### config.mk
export PLATFORM = ihp-sg13g2
export DESIGN_NAME = if_prefetch_queue
export DESIGN_NICKNAME = d
export VERILOG_FILES = /design/src/rtl/if_prefetch_queue.sv
export SDC_FILE = /design/constraint.sdc
export NUM_CORES = 1
export LEC_CHECK = 0
export BUFFER_PORTS_ARGS = -buffer_cell sg13g2_buf_2
export CORE_MARGIN = 22
export CORE_UTILIZATION = 53
export CTS_CLUSTER_SIZE = 7
export DETAILED_ROUTE_END_ITERATION = 6
export PLACE_DENSITY = 0.74
export SLEW_MARGIN = 20
export SYNTH_ARGS = -nofsm -noshare
export SYNTH_HDL_FRONTEND = slang
export SYNTH_SLANG_ARGS = --single-unit
### constraint.sdc
create_clock -name CLK -period 1.6 [get_ports CLK]
set_clock_uncertainty 0.2 [all_clocks]
set_input_delay 0.16 -clock CLK [delete_from_list [all_inputs] [get_ports CLK]]
set_output_delay 0.16 -clock CLK [all_outputs]
set_load 0.02 [all_outputs]
### src/rtl/if_prefetch_queue.sv
// if_prefetch_queue: instruction prefetch queue with req/ack fetch, redirect flush and NOP bubbles.
// Define IF_PFQ_STATS_EN to add saturating stat_flush / stat_empty counters.
module if_prefetch_queue #(
    parameter int                DATA_W    = 16,
    parameter int                ADDR_W    = 16,
    parameter int                DEPTH     = 4,
    parameter logic [ADDR_W-1:0] RESET_PC  = '0,
    parameter logic [DATA_W-1:0] NOP_INSTR = DATA_W'(16'h0800)
) (
    input  logic                     CLK,
    input  logic                     RST,
    output logic                     mem_req,
    output logic [ADDR_W-1:0]        mem_addr,
    input  logic                     mem_ack,
    input  logic [DATA_W-1:0]        mem_rdata,
    input  logic                     redirect,
    input  logic [ADDR_W-1:0]        redirect_pc,
    input  logic                     stall,
    output logic                     out_valid,
    output logic [DATA_W-1:0]        out_instr,
    output logic [ADDR_W-1:0]        out_pc,
    output logic [$clog2(DEPTH):0]   count
`ifdef IF_PFQ_STATS_EN
    ,
    output logic [15:0]              stat_flush,
    output logic [15:0]              stat_empty
`endif
);
    localparam int PW = $clog2(DEPTH);
    typedef enum logic [1:0] {IDLE, BUSY, DROP} state_t;
    state_t state, state_n;
    logic [ADDR_W-1:0] fetch_pc, fetch_pc_n, mem_addr_n;
    logic [ADDR_W-1:0] pc_q [DEPTH];
    logic [DATA_W-1:0] instr_q [DEPTH];
    logic [PW-1:0] rd_ptr, wr_ptr;
    logic [PW+1:0] occ;
    logic push, pop, issue;
    assign pop = out_valid && !stall && !redirect;
    assign push = state == BUSY && mem_ack && !redirect;
    assign occ = {1'b0, count} + {{(PW+1){1'b0}}, pop};
    // A redirect empties the queue, so it may start the refetch at once.
    assign issue = state == IDLE && (redirect || occ < (PW+2)'(DEPTH));
    assign out_valid = count != '0;
    assign out_instr = out_valid ? instr_q[rd_ptr] : NOP_INSTR;
    assign out_pc = out_valid ? pc_q[rd_ptr] + ADDR_W'(1) : '0;
    always_comb begin
        state_n = state;
        mem_addr_n = mem_addr;
        fetch_pc_n = redirect ? redirect_pc : push ? fetch_pc + ADDR_W'(1) : fetch_pc;
        case (state)
            IDLE: if (issue) begin
                state_n = BUSY;
                mem_addr_n = redirect ? redirect_pc : fetch_pc;
            end
            BUSY: state_n = mem_ack ? IDLE : redirect ? DROP : BUSY;
            default: state_n = mem_ack ? IDLE : DROP;
        endcase
    end
    always_ff @(posedge CLK or negedge RST) begin
        if (!RST) begin
            state <= IDLE;
            mem_req <= 1'b0;
            mem_addr <= RESET_PC;
            fetch_pc <= RESET_PC;
            rd_ptr <= '0;
            wr_ptr <= '0;
            count <= '0;
        end else begin
            state <= state_n;
            mem_req <= state_n != IDLE;
            mem_addr <= mem_addr_n;
            fetch_pc <= fetch_pc_n;
            if (redirect) begin
                rd_ptr <= '0;
                wr_ptr <= '0;
                count <= '0;
            end else begin
                if (push) wr_ptr <= wr_ptr + 1'b1;
                if (pop) rd_ptr <= rd_ptr + 1'b1;
                if (push != pop) count <= push ? count + 1'b1 : count - 1'b1;
            end
        end
    end
    always_ff @(posedge CLK) begin
        if (push) begin
            pc_q[wr_ptr] <= fetch_pc;
            instr_q[wr_ptr] <= mem_rdata;
        end
    end
`ifdef IF_PFQ_STATS_EN
    always_ff @(posedge CLK or negedge RST) begin
        if (!RST) begin
            stat_flush <= '0;
            stat_empty <= '0;
        end else begin
            if (redirect && stat_flush != 16'hFFFF) stat_flush <= stat_flush + 16'd1;
            if (!out_valid && !stall && stat_empty != 16'hFFFF) stat_empty <= stat_empty + 16'd1;
        end
    end
`endif
endmodule

==> flow_summary.toml, run 1 <==
[global_routing]
grtUsageTotal_pct = 8.35
top_usage_layer = "Metal2"
grt_max_degree = 17
grtUsagemetal2_pct = 20.9
grtUsagemetal4_pct = 0
grt_use_metal3_pct = 13.4
overflow = 0
antenna_found_initial = 0
first_global_vias = 6409
grt_first_pass_wirelength_um = 43600

[status]
status = "finished, violations left"
violations = "fanout limit, setup timing"

[synth]
synth.most_common_cell = "dfrbpq_1"
seq_area_frac_synth_pct = 55.6
synth.avg_cell_area_um2 = 23.3
synthTopCellsByArea = "dfrbpq_1, mux2_1, mux4_1, nor2_1, xnor2_1"
synth_flop_cell = "dfrbpq_1"
synth_top_area_share_pct = 55.6
yosysTopAreaCell = "dfrbpq_1"
synth_cell_types = 30
yosys_warnings = 1
ys_seq_elements = 170
synthTopCellsByCount = "dfrbpq_1, mux2_1, nor2_1, mux4_1, buf_1"
syn_area_um2 = 15000
syn_inst = 643

[timing]
tightest_slew_ns = 0.244
hold_viol = 0
setup_tns_ns = -5.69
drv_fanout = 1
finalCritPeriodShare_pct = 127
rsz0062_at_grt = "yes"
whs_ns = 0.0806
setup_slack_ns = -0.432
min_period_ns = 2.03
final_max_slew_viol_count = 0
setup_viol = 27
maxSlewHeadroom_pct = 90.3
fmax_mhz = 492

[worst_setup_path]
crit_fanout = 8
worst-setup-path-type = "flip-flop to output pin"
crit_arrival_ns = 1.67
crit_required_ns = 1.24
end_kind = "output pin"
crit_path_start_kind = "flip-flop"
r2r_slack_ns = 0.09

[final_layout]
drive_gt1_share_pct = 21.4
num-nets-final = 1045
syn2layout_area_growth_pct = 31.8
final_util_pct = 70.6
n_antenna_cell = 0

[pwr]
power.density_nw_per_um2 = 815
power.total_mw = 16.1
p_leak_nw = 684
ir_worst_vdd_mv = 13.0

[floorplanning]
die_width_um = 212
die_area_um2 = 45000
num_rows = 44
fp.coreArea_um2 = 27900
num_io_pins = 90
start_util_pct = 53.6
nWellTaps = 0
chipHeight_um = 212

[clock_network]
cts.path.max_buffers = 3
clk_pin_slew_ns = 0.03
cts_max_level = 5
insertion_delay_ns = 0.37
numCtsBuffers = 49
cts_tree = "done"
root_buffer = "buf_8"
cts_sinks = 170

[placement]
place_ws_ns = -0.0913
dpl.hpwl_um = 20200
place.gp.congestion = 0.515
portBuffers = 89

[detailed_routing]
finalWirelength_um = 27700
ant_nets = 0
routedWlPerCell_um = 27.2
vias = 5750
drt_first_pass_iters = 5
drt_iter0_markers = 237
drcViolationCount = 0
routed_via_density = 5.66

[min_path]
hold_path.class = "flip-flop to flip-flop"

[run]
cap_violations = 0
[flip-flops by register name, summed over array words and instances, names as in the netlist]
signal	cells
instr_q	64
fetch_pc	16
mem_req	1
rd_ptr	2
pc_q	64
mem_addr	16
wr_ptr	2
state	2
count	3
[metrics by stage]
| step | instances | area (um^2) |
|---|---|---|
| 5_1_grt | 1016 | 19700 |
| 3_3_place_gp | 907 | 17100 |
| 6_report | 1016 | 19700 |
| 3_5_place_dp | 907 | 17100 |
| 4_1_cts | 1009 | 19600 |
| 2_1_floorplan | 770 | 15900 |
[routing by layer]
metal / vias to the layer above / routed length, um
Metal5: - / 0
Metal4: 0 / 358
Metal3: 83 / 12000
Metal2: 2636 / 15300
Metal1: 3031 / -
[power by group]
part           switching [mW]  internal (mW)
Combinational            1.62           2.06
Clock                    1.38           2.98
Sequential              0.503           7.54
Total                    3.50           12.6
[worst max-delay path, cell delays in order (launching register included)]
cell,delay (ns)
dfrbpq_2,0.20
buf_16,0.09
buf_16,0.08
mux4_1,0.24
buf_2,0.10
nand4_1,0.13
nor4_2,0.18
xnor2_1,0.12
nor2_1,0.05
buf_2,0.10
[logic make-up (layout without fill, tap and decap cells)]
| group | count (synthesis) | in the layout | synth area share [%] |
|---|---|---|---|
| compound gates | 39 | 39 | 2.39 |
| xor+xnor | 37 | 37 | 3.59 |
| buf+inv | 66 | 312 | 4.43 |
| flops | 170 | 170 | 55.6 |
| mux | 161 | 161 | 23.8 |
| other cells | 1 | 128 | 0.0485 |
| simple gates | 169 | 169 | 10.2 |
[cell type report]
class                      count  area (um^2)
sequential                   170         8340
multi-input combinational    406         6080
timing repair buffer         244         2780
fill                        1152         8210
tie                          128          929
clock buffer                  49         1500
inverter                       9         49.0
clock inverter                10         54.4
[repair_timing]
item	4_1_cts	5_1_grt
pin swaps	8	14
endpoints found under the hold margin	119	0
setup buffers	5	9
hold buffers	38	0
endpoints found under the setup margin	36	73
gates resized for setup	39	24
[final timing paths]
check / start / endpoint / cells after the start
setup / recovery: rd_ptr[0] / out_pc[15] / 9
hold / removal: state[1] / state[0] / 1
setup reg to reg: state[1] / fetch_pc[14] / 8
hold reg to reg: state[1] / state[0] / 1
max in group asynchronous: RST / count[0] / 4
min in group asynchronous: RST / fetch_pc[10] / 2
[placed cells by master (no fill, tap or decap), types with 3 or more instances in the layout]
cell type,n
xor2_1,14
o21ai_1,17
mux4_1,32
buf_16,19
nand2_1,23
buf_8,47
dfrbpq_2,6
buf_1,67
nand3_1,13
inv_1,19
xnor2_1,23
buf_4,18
a21oi_1,21
nor2_2,6
dlygate4sd3_1,38
nor2b_2,4
dfrbpq_1,164
nor4_2,8
nor2_1,40
tiehi,128
nor2b_1,13
and2_1,19
buf_2,104
nand4_1,10
nor3_1,3
nand2b_1,15
mux2_1,129
nor3_2,4
and3_1,3
Power figures use the tool's default switching activity.
==> run 2, diff against run 1 <==
- CORE_MARGIN: 22 -> 30
- CTS_BUF_LIST: not set -> sg13g2_buf_16
- SKIP_CTS_REPAIR_TIMING: not set -> 1
==> flow_summary.toml, run 2 (synthesis results as in run 1) <==
[floorplanning]
num_rows = 44
num_io_pins = 90
fp.coreArea_um2 = 27900
chipHeight_um = 228
nWellTaps = 0
die_width_um = 228
start_util_pct = 53.8
die_area_um2 = 52000

[timing]
setup_viol = 26
tightest_slew_ns = 0.249
fmax_mhz = 500
final_max_slew_viol_count = 0
finalCritPeriodShare_pct = 125
rsz0062_at_grt = "yes"
hold_viol = 0
drv_fanout = 1
setup_slack_ns = -0.401
maxSlewHeadroom_pct = 90.1
min_period_ns = 2.00
setup_tns_ns = -4.78

[status]
status = "finished, violations left"
violations = "fanout limit, setup timing"

[final_layout]
fin_area_um2 = 20200
layout_commonest_cell = "dfrbpq_1"
syn2layout_area_growth_pct = 34.8
drive_gt1_share_pct = 20.1
final_util_pct = 72.5
mostFrequentLayoutCells = "dfrbpq_1, mux2_1, tiehi"
reg_top3 = "instr_q: 64 flops, pc_q: 64 flops"
num-nets-final = 1036
n_antenna_cell = 0

[detailed_routing]
ant_nets = 0
drt_first_pass_iters = 4
drcViolationCount = 0
vias = 5704
routed_via_density = 5.66
metal2_length_um = 16200
drt_iter0_markers = 219
finalWirelength_um = 28300
routedWlPerCell_um = 28.1
wl_metal4_um = 273
routed-wl-metal3_um = 11900

[placement]
placed_cell_area_um2 = 17100
portBuffers = 89
dpl.hpwl_um = 20600
place.gp.congestion = 0.516

[clock_network]
root_buffer = "buf_16"
clk_pin_slew_ns = 0.02
cts_sinks = 170
numCtsBuffers = 49
cts_max_level = 5
insertion_delay_ns = 0.30
cts.path.max_buffers = 3
cts_tree = "done"

[worst_setup_path]
crit_arrival_ns = 1.64
end_kind = "output pin"
crit_fanout = 7
crit_path_start_kind = "flip-flop"
r2r_slack_ns = 0.08
crit_required_ns = 1.24
worst-setup-path-type = "flip-flop to output pin"

[pwr]
power.switching_mw = 3.75
seqPwrFrac_pct = 45.4
p_int_mw = 14.0
power.density_nw_per_um2 = 878
p_leak_nw = 668
swShare_pct = 21.2
clockPowerShare_pct = 34.4
combPwrFrac_pct = 20.3
ir_worst_vdd_mv = 7.53

[global_routing]
grt_max_degree = 17
grtUsagemetal2_pct = 18.3
first_global_vias = 6069
grtUsageTotal_pct = 7.23
antenna_found_initial = 0
top_usage_layer = "Metal2"
grt_use_metal3_pct = 11.3
grt_first_pass_wirelength_um = 42700
overflow = 0
grtUsagemetal4_pct = 0.0677

[run]
cap_violations = 0

[min_path]
hold_path.class = "primary input to flip-flop"
==> run 2: final cells by class <==
class / instances / area, um^2
multi-input cells: 406 / 6050
inverters: 9 / 49.0
fillers: 1089 / 7670
tie cells: 128 / 929
clock buffers: 49 / 2220
flip-flops and latches: 170 / 8330
repair buffers: 235 / 2550
clock inverters: 10 / 54.4
==> run 2: power groups by stage <==
| stage | Clock (mW) | Sequential, mW | Combinational, mW |
|---|---|---|---|
| finish | 6.09 | 8.04 | 3.60 |
| global route | 6.30 | 8.15 | 3.88 |
| CTS | 6.13 | 8.04 | 3.42 |
| detailed placement | 0 | 8.07 | 3.37 |
| global placement | 0 | 8.02 | 3.31 |
| floorplan | 0 | 7.98 | 2.32 |
==> run 2: worst max-delay path: stages (launching register included) <==
cell and delay (ns):
dfrbpq_2 0.21, buf_8 0.10, buf_8 0.09, mux4_1 0.24, nand4_1 0.22, nor4_2 0.19, xnor2_1 0.15, nor2_1 0.06
buf_2 0.10
==> run 2: path summary, 6_finish.rpt <==
| path | start | endpoint | cells past startpoint |
|---|---|---|---|
| max in group asynchronous | RST | rd_ptr[0] | 3 |
| min in group asynchronous | RST | fetch_pc[12] | 3 |
| max reg2reg | state[0] | instr_q[2][9] | 6 |
| min reg2reg | mem_addr[14] | mem_addr[14] | 2 |
| min | mem_ack | state[0] | 5 |
| max | rd_ptr[0] | out_pc[15] | 8 |
==> run 2: routing by layer <==
layer | up-vias | part of all wire (%)
Metal5 | - | 0
Metal4 | 0 | 0.96
Metal2 | 2627 | 57
Metal3 | 51 | 42
Metal1 | 3026 | -
==> run 2: through the flow <==
stage	hold slack (ns)	total power [mW]	cells	setup slack [ns]
finish	0.00438	17.7	1007	-0.401
global route	0.00904	18.3	1007	-0.508
CTS	-0.186	17.6	966	-0.480
detailed placement	0.0930	11.4	907	-0.156
global placement	0.0837	11.3	907	-0.0785
floorplan	0.0226	10.3	770	0.0358
==> run 3, diff against run 2 <==
- TNS_END_PERCENT: not set -> 50
==> flow_summary.toml, run 3 (synthesis results as in run 1) <==
[floorplanning]
die_area_um2 = 52000
nWellTaps = 0
start_util_pct = 53.8
num_rows = 44
num_io_pins = 90
die_width_um = 228
chipHeight_um = 228
fp.coreArea_um2 = 27900

[placement]
dpl.hpwl_um = 20600
place.gp.congestion = 0.516
dp.cells = 907
placed_cell_area_um2 = 17100
portBuffers = 89

[worst_setup_path]
slowest_delay_ns = 0.23
path_buf_inv = 3
crit_fanout = 8
cp_slowest_cell = "mux4_1"
cp.depth = 8
crit_path_start_kind = "flip-flop"
crit_arrival_ns = 1.64
end_kind = "output pin"
crit_required_ns = 1.24
worst-setup-path-type = "flip-flop to output pin"
crit_chain = "buf_8, mux4_1, nand4_1, buf_4, nor4_2, xnor2_1, nor2_1, buf_2"
crit_family = "simple AND/OR/NAND/NOR gates"
reg2reg_depth = 6

[timing]
drv_fanout = 1
min_period_ns = 2.00
tightest_slew_ns = 0.249
whs_ns = 0.00420
maxSlewHeadroom_pct = 90.1
rsz0062_at_grt = "yes"
final_max_slew_viol_count = 0
setup_slack_ns = -0.402
hold_viol = 0
setup_viol = 26
fmax_mhz = 500
finalCritPeriodShare_pct = 125

[detailed_routing]
metal2_length_um = 15900
drt_first_pass_iters = 4
drt_iter0_markers = 224
drcViolationCount = 0
ant_nets = 0
routedWlPerCell_um = 28.1
routed_via_density = 5.69
routed-wl-metal3_um = 11800
finalWirelength_um = 28200
wl_metal4_um = 448
vias = 5710

[final_layout]
syn2layout_area_growth_pct = 34.4
layout.cells.non_filler = 1004
n_antenna_cell = 0
mostFrequentLayoutCells = "dfrbpq_1, mux2_1, tiehi"
num-nets-final = 1033
drive_gt1_share_pct = 19.9
fin_area_um2 = 20100
reg_top3 = "instr_q: 64 flops, pc_q: 64 flops"
layout_commonest_cell = "dfrbpq_1"

[clock_network]
root_buffer = "buf_16"
clk_pin_slew_ns = 0.02
cts_tree = "done"
cts_sinks = 170
cts.path.max_buffers = 3
cts_max_level = 5
numCtsBuffers = 49
insertion_delay_ns = 0.29

[global_routing]
first_global_vias = 6069
grt_first_pass_wirelength_um = 42700
grtUsageTotal_pct = 7.23
antenna_found_initial = 0
grt_max_degree = 17
overflow = 0

[status]
status = "finished, violations left"
violations = "fanout limit, setup timing"

[min_path]
holdPathStages = 5
hold_path.class = "primary input to flip-flop"

[pwr]
p_leak_nw = 671
power.density_nw_per_um2 = 877
ir_worst_vdd_mv = 7.91

[run]
cap_violations = 0
run 3: cell types whose count changed in the layout (fill, tap and decap cells not counted), sizes merged:
cell,change
buf,-3
run 3: metrics by stage:
| stage | TNS, ns | total power [mW] | worst slack [ns] | util (%) |
|---|---|---|---|---|
| floorplan | 0 | 10.3 | 0.0358 | - |
| global placement | -0.437 | 11.3 | -0.0785 | 61.4 |
| detailed placement | -1.09 | 11.4 | -0.156 | 61.4 |
| CTS | -8.93 | 17.6 | -0.480 | 69.5 |
| global route | -6.88 | 18.3 | -0.471 | 72.2 |
| finish | -4.78 | 17.7 | -0.402 | 72.2 |
run 3: cell type report:
type                            instances  area (um^2)
Fill cell                            1091         7730
Inverter                                9         49.0
Clock inverter                         10         54.4
Tie cell                              128          929
Timing Repair Buffer                  232         2490
Clock buffer                           49         2220
Sequential cell                       170         8330
Multi-Input combinational cell        406         6050
run 3: tightest hold or removal path, cell delays in order:
cell	delay [ns]
buf_2	0.07
nor2_1	0.04
nand2_1	0.04
o21ai_1	0.05
nor2b_1	0.08
run 3: routing by layer:
layer / vias up / GRT usage, % / share of wire [%]
Metal5: - / 0 / 0
Metal3: 80 / 11.3 / 42
Metal4: 0 / 0.0677 / 1.6
Metal1: 3020 / - / -
Metal2: 2610 / 18.3 / 57
run 3: power by group:
part | total [mW] | switching (mW) | internal, mW
sequential | 8.04 | 0.499 | 7.54
clock | 6.08 | 1.63 | 4.45
combinational | 3.53 | 1.60 | 1.93
run 3: path summary, 6_finish.rpt:
path,startpoint,end,slack [ns]
worst max-delay path,rd_ptr[0],out_pc[13],-0.40
worst min-delay path,mem_ack,state[0],0.004
worst max register to register,state[0],instr_q[2][14],0.08
worst min register to register,mem_addr[14],mem_addr[14],0.10
max in group asynchronous,RST,rd_ptr[0],0.59
min in group asynchronous,RST,fetch_pc[12],0.37
